**config.mk**
```make
export PLATFORM = ihp-sg13g2
export DESIGN_NAME = service_4_alarm_check
export DESIGN_NICKNAME = d
export VERILOG_FILES = /design/src/rtl/service4_pkg.sv /design/src/rtl/service_4_minigame.sv /design/src/rtl/service_4_alarm_check.sv
export SDC_FILE = /design/constraint.sdc
export NUM_CORES = 1
export LEC_CHECK = 0
export BUFFER_PORTS_ARGS = -buffer_cell sg13g2_buf_2
export CELL_PAD_IN_SITES_DETAIL_PLACEMENT = 0
export CELL_PAD_IN_SITES_GLOBAL_PLACEMENT = 1
export CORE_MARGIN = 24
export CORE_UTILIZATION = 38
export CTS_CLUSTER_SIZE = 8
export DETAILED_ROUTE_END_ITERATION = 6
export HOLD_SLACK_MARGIN = 0.15
export PLACE_DENSITY = 0.81
export SLEW_MARGIN = 20
export SYNTH_ARGS = -nofsm -noshare
export SYNTH_HDL_FRONTEND = slang
export SYNTH_HIERARCHICAL = 1
export SYNTH_SLANG_ARGS = --single-unit
export TNS_END_PERCENT = 10
```
**constraint.sdc**
```tcl
create_clock -name clk -period 1.9 [get_ports clk]
set_input_delay 0.38 -clock clk [delete_from_list [all_inputs] [get_ports clk]]
set_output_delay 0.38 -clock clk [all_outputs]
set_load 0.01 [all_outputs]
```
**src/rtl/service4_pkg.sv**
```systemverilog
// Shared types and constants for the alarm-clock service 4 block.
// Latency: n/a (declarations only).
// Backpressure: n/a (declarations only).
package service4_pkg;

    // Alarm FSM encoding. Only these four codes are legal; any other value
    // is treated as corrupt state and recovers to S0.
    localparam int STATE_W = 3;

    typedef enum logic [STATE_W-1:0] {
        S0 = 3'b000,   // idle
        S1 = 3'b001,   // ringing
        S2 = 3'b010,   // mini-game running
        S3 = 3'b100    // dismissed, waiting for the time code to move on
    } alarm_state_e;

    // Consecutive-correct counter as presented to the display.
    localparam int COUNT_W = 16;

    localparam logic [COUNT_W-1:0] C0 = 16'd0;
    localparam logic [COUNT_W-1:0] C1 = 16'd1;
    localparam logic [COUNT_W-1:0] C2 = 16'd2;
    localparam logic [COUNT_W-1:0] C3 = 16'd3;

    // Number of switches/LEDs in the mini-game.
    localparam int LED_WIDTH = 10;

endpackage

```
**src/rtl/service_4_minigame.sv**
```systemverilog
// Switch-matching mini-game: round timer plus consecutive-correct scoring.
// Latency: one round is scored every ROUND_CYCLES cycles; results registered.
// Backpressure: none; all inputs are level-sampled every cycle.
//
// Ports:
//   clk, resetn          clock and asynchronous active-low reset
//   alarm_state          game-view state from the alarm FSM (S2 = play)
//   SPDTs, random_led    user switches and target LED pattern
//   count_state          consecutive-correct count (C0..WIN_COUNT)
//   mini_game            1 once WIN_COUNT rounds in a row were correct
//
// Optional build macro SERVICE4_NONZERO_MATCH_EN: when defined, an all-zero
// target pattern never counts as a correct round.
module service_4_minigame
    import service4_pkg::*;
#(
    parameter int LED_W        = LED_WIDTH,
    parameter int ROUND_CYCLES = 10,
    parameter int WIN_COUNT    = 3
) (
    input  logic               clk,
    input  logic               resetn,
    input  logic [STATE_W-1:0] alarm_state,
    input  logic [LED_W-1:0]   SPDTs,
    input  logic [LED_W-1:0]   random_led,
    output logic [COUNT_W-1:0] count_state,
    output logic               mini_game
);

    localparam int               TMR_W    = (ROUND_CYCLES > 1) ? $clog2(ROUND_CYCLES) : 1;
    localparam logic [TMR_W-1:0] TMR_LAST = TMR_W'(ROUND_CYCLES - 1);
    localparam logic [COUNT_W-1:0] WIN    = COUNT_W'(WIN_COUNT);

    logic [TMR_W-1:0]   timer_q,     timer_d;
    logic [COUNT_W-1:0] count_q,     count_d;
    logic               mini_game_q, mini_game_d;
    logic [COUNT_W-1:0] count_inc;
    logic               round_ok;

`ifdef SERVICE4_NONZERO_MATCH_EN
    assign round_ok = (SPDTs == random_led) && (random_led != '0);
`else
    assign round_ok = (SPDTs == random_led);
`endif

    assign count_inc = count_q + C1;

    always_comb begin
        timer_d     = '0;
        count_d     = C0;
        mini_game_d = 1'b0;
        case (alarm_state)
            S2: begin
                timer_d     = timer_q;
                count_d     = count_q;
                mini_game_d = mini_game_q;
                // Once won, the score is frozen: no more rounds are judged.
                if (!mini_game_q) begin
                    timer_d = (timer_q == TMR_LAST) ? '0 : timer_q + TMR_W'(1);
                    if (timer_q == TMR_LAST) begin
                        if (round_ok) begin
                            count_d = count_inc;
                            if (count_inc == WIN) begin
                                mini_game_d = 1'b1;
                            end
                        end else begin
                            count_d = C0;
                        end
                    end
                end
            end
            // The win flag stays visible to the UI while dismissed.
            S3:      mini_game_d = mini_game_q;
            default: ;
        endcase
    end

    always_ff @(posedge clk or negedge resetn) begin
        if (!resetn) begin
            timer_q     <= '0;
            count_q     <= C0;
            mini_game_q <= 1'b0;
        end else begin
            timer_q     <= timer_d;
            count_q     <= count_d;
            mini_game_q <= mini_game_d;
        end
    end

    assign count_state = count_q;
    assign mini_game   = mini_game_q;

endmodule

```
**src/rtl/service_4_alarm_check.sv**
```systemverilog
// Alarm-clock service 4: ring on time match, dismiss by winning the mini-game.
// Latency: every state change is registered, one cycle after its trigger.
// Backpressure: none; all inputs are level-sampled every cycle.
//
// Ports:
//   clk, resetn        clock and asynchronous active-low reset
//   SPDT4              alarm enable (1 = armed); 0 forces idle and clears game
//   current, alarm     current time code and alarm set time code
//   push_m             debounced push button (acted on only while ringing)
//   SPDTs, random_led  mini-game switches and target pattern
//   alarm_state        S0=000 idle, S1=001 ring, S2=010 game, S3=100 dismissed
//   count_state        consecutive-correct count
//   mini_game          1 = mini-game won
//
// Optional build macro SERVICE4_NONZERO_MATCH_EN (see service_4_minigame).
module service_4_alarm_check
    import service4_pkg::*;
#(
    parameter int TIME_W       = 16,
    parameter int LED_W        = LED_WIDTH,
    parameter int ROUND_CYCLES = 10,
    parameter int WIN_COUNT    = 3
) (
    input  logic               clk,
    input  logic               resetn,
    input  logic               SPDT4,
    input  logic [TIME_W-1:0]  current,
    input  logic [TIME_W-1:0]  alarm,
    input  logic               push_m,
    input  logic [LED_W-1:0]   SPDTs,
    input  logic [LED_W-1:0]   random_led,
    output logic [STATE_W-1:0] alarm_state,
    output logic [COUNT_W-1:0] count_state,
    output logic               mini_game
);

    alarm_state_e       state_q, state_d;
    logic [STATE_W-1:0] game_state;
    logic               time_hit;

    assign time_hit = (current == alarm);

    always_comb begin
        state_d = state_q;
        if (!SPDT4) begin
            state_d = S0;
        end else begin
            case (state_q)
                S0:      if (time_hit)  state_d = S1;
                S1:      if (push_m)    state_d = S2;
                S2:      if (mini_game) state_d = S3;
                S3:      if (!time_hit) state_d = S0;
                default:                state_d = S0;
            endcase
        end
    end

    always_ff @(posedge clk or negedge resetn) begin
        if (!resetn) begin
            state_q <= S0;
        end else begin
            state_q <= state_d;
        end
    end

    // The scorer normally follows the current state, so the round timer runs
    // from the S2 entry edge. Whenever the FSM is heading to S0 (disarm,
    // dismiss or illegal code) it is shown S0 instead, so count, timer and
    // the win flag clear on that same edge rather than one cycle late.
    assign game_state = (state_d == S0) ? S0 : state_q;

    service_4_minigame #(
        .LED_W        (LED_W),
        .ROUND_CYCLES (ROUND_CYCLES),
        .WIN_COUNT    (WIN_COUNT)
    ) u_minigame (
        .clk         (clk),
        .resetn      (resetn),
        .alarm_state (game_state),
        .SPDTs       (SPDTs),
        .random_led  (random_led),
        .count_state (count_state),
        .mini_game   (mini_game)
    );

    assign alarm_state = state_q;

endmodule

```
==> metrics.cfg, run 1 <==
[yosys]
synth_area_um2=3250
synth_seq_cells=24
synth_area_leaders=dfrbpq_1 (36%), xor2_1 (9.4%), nand3_1 (7.8%)
yosysMostFrequentCell=nand3_1
synth_warnings=4
syn_area_per_cell_um2=14.2
synth_common_cells=nand3_1 (28), dfrbpq_1 (24), xor2_1 (21)
seq_area_frac_synth=0.362
ys_types=29
synthFlopType=dfrbpq_1
synth_fp_nets=285
syn_inst=229
yosysTopAreaCell=dfrbpq_1
yosys.area.top_type_share=0.362

[finish]
n_fill_cell=499
multi_input_area_um2=1950
ff_latch_area_um2=1180
layout.nets=382
fin_util=0.514
drive_gt1_frac=0.281
area_growth_syn_to_layout_pct=26.8
diodes=0

[sta]
rsz0062_at_grt=no
clock.fmax_ghz=0.631
worstMarginPinSlew_ns=0.384
period_minus_slack_ns=1.58
finalSetupTns_ns=0
relSlewSlack=0.847
drv_fanout=0
maxSlewViolCount=0
setup_viol=0
hold_viol=0
finalClockSkew_ns=0.00505
setup_ws_ns=0.315
post-route-period-util=0.834

[critical_path]
worst_setup_path_start_kind=input pin
arrival_ns=1.65
critical_path_class=in -> reg
cp_max_fo=6
cp.required_ns=1.97
crit_path_end_kind=register

[place]
portBuffers=75
finalWeightedCongestion=0.564
dp_hpwl_um=6840
dp_slack_ns=0.129

[routing]
wl_metal2_um=4180
routed.top_layer=Metal4
wire_per_inst_um=25.3
first_pass_iters=4
vias_per_cell=6.02
via_count=1951
route.metal4.wl_um=159
drc=0
drt_iter0_drc=156
ant_nets=0
route.metal3.wl_um=3850
wirelength_um=8190

[clock_network]
post_cts.repair.setup_buffers=0
ctsResizeCount=0
path_clk_slew_ns=0.05
hold_buffers=0
clock-sinks=24
clock-root-buffer=buf_4
cts_buffers=5
clkLatencyLatePin_ns=0.19
cts_tree=done
cts.htree.levels=2
clock_path_buffers=2

[die]
rows=23
dieHeight_um=141
tap_cells=0
ios=76
coreArea_um2=8010
dieArea_um2=19700
die_w_um=141
initial_core_util=0.406

[power_and_ir_drop]
cellPowerDensity_nw_per_um2=244
power.leakage_uw=0.256
irDropWorstVdd_mv=3.57

[outcome]
outcome=finished clean

[grt]
grt_overflow=0
grt_usage=0.0575
grt_pass1_vias=2021
grt_max_degree=9
grt_pass1_wl_um=12800
antenna_found_initial=0

[run]
maxCapViolations=0

[hold_path]
min_path_type=reg -> reg

-- stage by stage --
stage          area (µm²)  total power (µW)  instances  hold WS [ns]
2_1_floorplan        3250               746        229         0.288
3_3_place_gp         4050               806        319         0.305
3_5_place_dp         4050               807        319         0.309
4_1_cts              4120              1010        324         0.323
5_1_grt              4120              1040        324         0.348
6_report             4120              1010        324         0.320
-- state kept, by name (all words and copies together) (netlist names) --
| signal | count |
|---|---|
| alarm_state | 3 |
| u_minigame/count_state | 16 |
| u_minigame/timer_q | 4 |
| u_minigame/mini_game | 1 |
-- critical path, stage by stage --
cell      delay, ns
buf_2          0.06
xor2_1         0.10
nor3_1         0.07
nand3_1        0.08
nor2_1         0.07
nor2b_2        0.06
nand2b_1       0.13
nor4_2         0.28
buf_1          0.20
nand4_1        0.13
a22oi_1        0.10
-- layout by cell type, fill, tap and decap left out, drive strengths merged --
cell type	instances
and4	2
nand2	18
nor3	13
nor4	11
xnor2	8
nand2b	9
a22oi	7
nand3b	3
nand4	18
o21ai	9
nor2b	6
and2	3
dfrbpq	24
nand3	28
or4	4
xor2	21
a21oi	4
buf	101
or3	1
or2	1
nor2	19
inv	14
-- power by group --
part	internal, µW	total (µW)	switching [µW]
Clock	97.2	208	111
Sequential	687	692	4.83
Combinational	59.9	106	45.7
Total	844	1010	161
-- final timing paths --
kind,slack [ns],start,cells past startpoint,to
max,0.32,alarm[7],11,u_minigame/count_state[7]
min,0.32,u_minigame/timer_q[0],2,u_minigame/timer_q[0]
max reg2reg,0.35,alarm_state[2],8,u_minigame/count_state[7]
min reg2reg,0.32,u_minigame/timer_q[0],2,u_minigame/timer_q[0]
max in group asynchronous,1.20,resetn,2,u_minigame/count_state[8]
min in group asynchronous,0.41,resetn,1,u_minigame/timer_q[3]
-- per-layer routing --
metal / global-route usage / vias up
Metal3: 0.0966 / 38
Metal4: 0 / 0
Metal5: 0 / -
Metal1: - / 1026
Metal2: 0.138 / 887
-- logic make-up (layout without fill, tap and decap cells) --
family	count (synthesis)	count (layout)	synth area share
xor gates and xnor gates	29	29	0.129
DFF	24	24	0.362
and+or+nand+nor	136	136	0.410
buffers and inverters	20	115	0.0396
AOI/OAI and AO/OA	20	20	0.0596
-- area by class of cell --
type	count	share of cell area
multi-input combinational	185	0.472
sequential	24	0.285
timing repair buffer	96	0.206
inverter	14	0.0185
clock buffer	5	0.0176
(Power assumes the default switching activity.)
==> inputs of run 2 (changes only) <==
--- a/config.mk
+++ b/config.mk
@@ -9,11 +9,11 @@
 export CELL_PAD_IN_SITES_DETAIL_PLACEMENT = 0
 export CELL_PAD_IN_SITES_GLOBAL_PLACEMENT = 1
 export CORE_MARGIN = 24
-export CORE_UTILIZATION = 38
+export CORE_UTILIZATION = 34
 export CTS_CLUSTER_SIZE = 8
 export DETAILED_ROUTE_END_ITERATION = 6
 export HOLD_SLACK_MARGIN = 0.15
-export PLACE_DENSITY = 0.81
+export PLACE_DENSITY = 0.77
 export SLEW_MARGIN = 20
 export SYNTH_ARGS = -nofsm -noshare
 export SYNTH_HDL_FRONTEND = slang
==> constraint.sdc (replaced) <==
create_clock -name clk -period 1.4 [get_ports clk]
set_input_delay 0.28 -clock clk [delete_from_list [all_inputs] [get_ports clk]]
set_output_delay 0.28 -clock clk [all_outputs]
set_load 0.01 [all_outputs]
==> metrics.cfg, run 2 (synthesized netlist as in run 1, its figures left out) <==
[outcome]
outcome=finished clean

[clock_network]
clkLatencyLatePin_ns=0.19  ; about the same
cts_buffers=5  ; unchanged
clock_path_buffers=2  ; unchanged
clock-sinks=24  ; unchanged
path_clk_slew_ns=0.04  ; about the same
cts_tree=done
clock-root-buffer=buf_4
cts.htree.levels=2  ; unchanged

[finish]
layout_common_cells=buf_2 (76), buf_1 (37), nand3_1 (28), dfrbpq_1 (24), xor2_1 (21)
area_growth_syn_to_layout_pct=37.7
fin_util=0.486  ; -0.0282
layout.nets=408  ; +6.8%
mostFrequentLayoutCell=buf_2
largest_reg_flops=16  ; unchanged
diodes=0  ; unchanged
drive_gt1_frac=0.311  ; +0.0306

[die]
coreArea_um2=9210  ; +15%
initial_core_util=0.353  ; -0.0527
dieHeight_um=146  ; +3.8%
ios=76  ; unchanged
tap_cells=0  ; unchanged
dieArea_um2=21300  ; +7.7%
die_w_um=146  ; +3.8%
rows=25  ; +8.7%

[grt]
grt_pass1_vias=2090  ; +3.4%
grt_usage=0.0541  ; -0.00339
grt_pass1_wl_um=13100  ; +2.2%
antenna_found_initial=0  ; unchanged
grt_max_degree=9  ; unchanged
grt_overflow=0  ; unchanged

[power_and_ir_drop]
irDropWorstVdd_mv=2.31  ; -35%
power.leakage_uw=0.315  ; +23%
cellPowerDensity_nw_per_um2=306  ; +25%
total_power_uw=1370  ; +36%

[sta]
rsz0062_at_grt=yes
drv_fanout=0  ; unchanged
setup_ws_ns=0.0569  ; -0.258 ns
maxSlewViolCount=0  ; unchanged
holdWs_ns=0.273  ; -0.0470 ns
finalSetupTns_ns=0  ; unchanged
post-route-period-util=0.959
worstMarginPinSlew_ns=0.273  ; -0.111 ns
relSlewSlack=0.891  ; +0.0443
setup_viol=0  ; unchanged
period_minus_slack_ns=1.34
finalClockSkew_ns=0.00354  ; -0.00151 ns
hold_viol=0  ; unchanged
clock.fmax_ghz=0.745

[place]
portBuffers=75  ; unchanged
dp_hpwl_um=6920  ; +1.1%
dp_slack_ns=-0.248  ; -0.377 ns
finalWeightedCongestion=0.567  ; +0.55%

[routing]
ant_nets=0  ; unchanged
via_count=1929  ; -1.1%
drc=0  ; unchanged
drt_iter0_drc=107  ; -31%
wire_per_inst_um=24.0  ; -5.2%
first_pass_iters=4  ; unchanged
wirelength_um=8390  ; +2.4%
vias_per_cell=5.51  ; -8.5%

[critical_path]
cp.required_ns=1.46  ; -0.51 ns
worst_setup_path_start_kind=register
arrival_ns=1.40  ; -0.25 ns
critical_path_class=reg -> reg
cp_max_fo=7  ; +1
crit_path_end_kind=register

[hold_path]
min_path_type=in -> reg

[run]
maxCapViolations=0  ; unchanged

[run 2: what timing repair did]
item,CTS,global route
resized for setup,2,8
endpoints found under the setup margin,7,17
hold buffers,0,0
pin swaps,1,10
setup buffers,0,6
[run 2: power by group]
part	switching (µW)	internal [µW]	total, µW
sequential	6.33	933	939
clock	148	132	280
combinational	66.6	84.3	151
total	221	1150	1370
[run 2: worst max-delay path: stages (launching register included)]
cell	delay, ns
dfrbpq_1	0.18
nand2b_2	0.11
nor3_2	0.11
nor2b_2	0.14
nand2b_2	0.10
nor4_2	0.17
buf_8	0.13
buf_4	0.10
nand3b_1	0.08
a22oi_1	0.10
[run 2: layout make-up]
type                    instances  area [µm²]
clock buffers                   5        72.6
flip-flops and latches         24        1180
multi-input cells             185        2020
inverters                      14        76.2
repair buffers                122        1130
fillers                       575        4730
[run 2: stage by stage]
stage               cells  area [µm²]
CTS                   344        4370
floorplan             229        3280
global route          350        4480
finish                350        4480
detailed placement    339        4280
global placement      339        4280
[run 2: metal layers]
metal,track usage,wire (µm),vias up
Metal4,0,47,0
Metal1,-,-,1082
Metal2,0.136,4720,827
Metal5,0,0,-
Metal3,0.0861,3620,20
[run 2: final timing paths]
check,from,end,slack [ns],cells after the start
setup / recovery,alarm_state[2],u_minigame/count_state[14],0.06,9
hold / removal,push_m,alarm_state[1],0.27,3
setup reg to reg,alarm_state[2],u_minigame/count_state[14],0.06,9
hold reg to reg,u_minigame/timer_q[0],u_minigame/timer_q[0],0.32,2
max in group asynchronous,resetn,u_minigame/count_state[10],0.80,2
min in group asynchronous,resetn,u_minigame/count_state[12],0.32,1
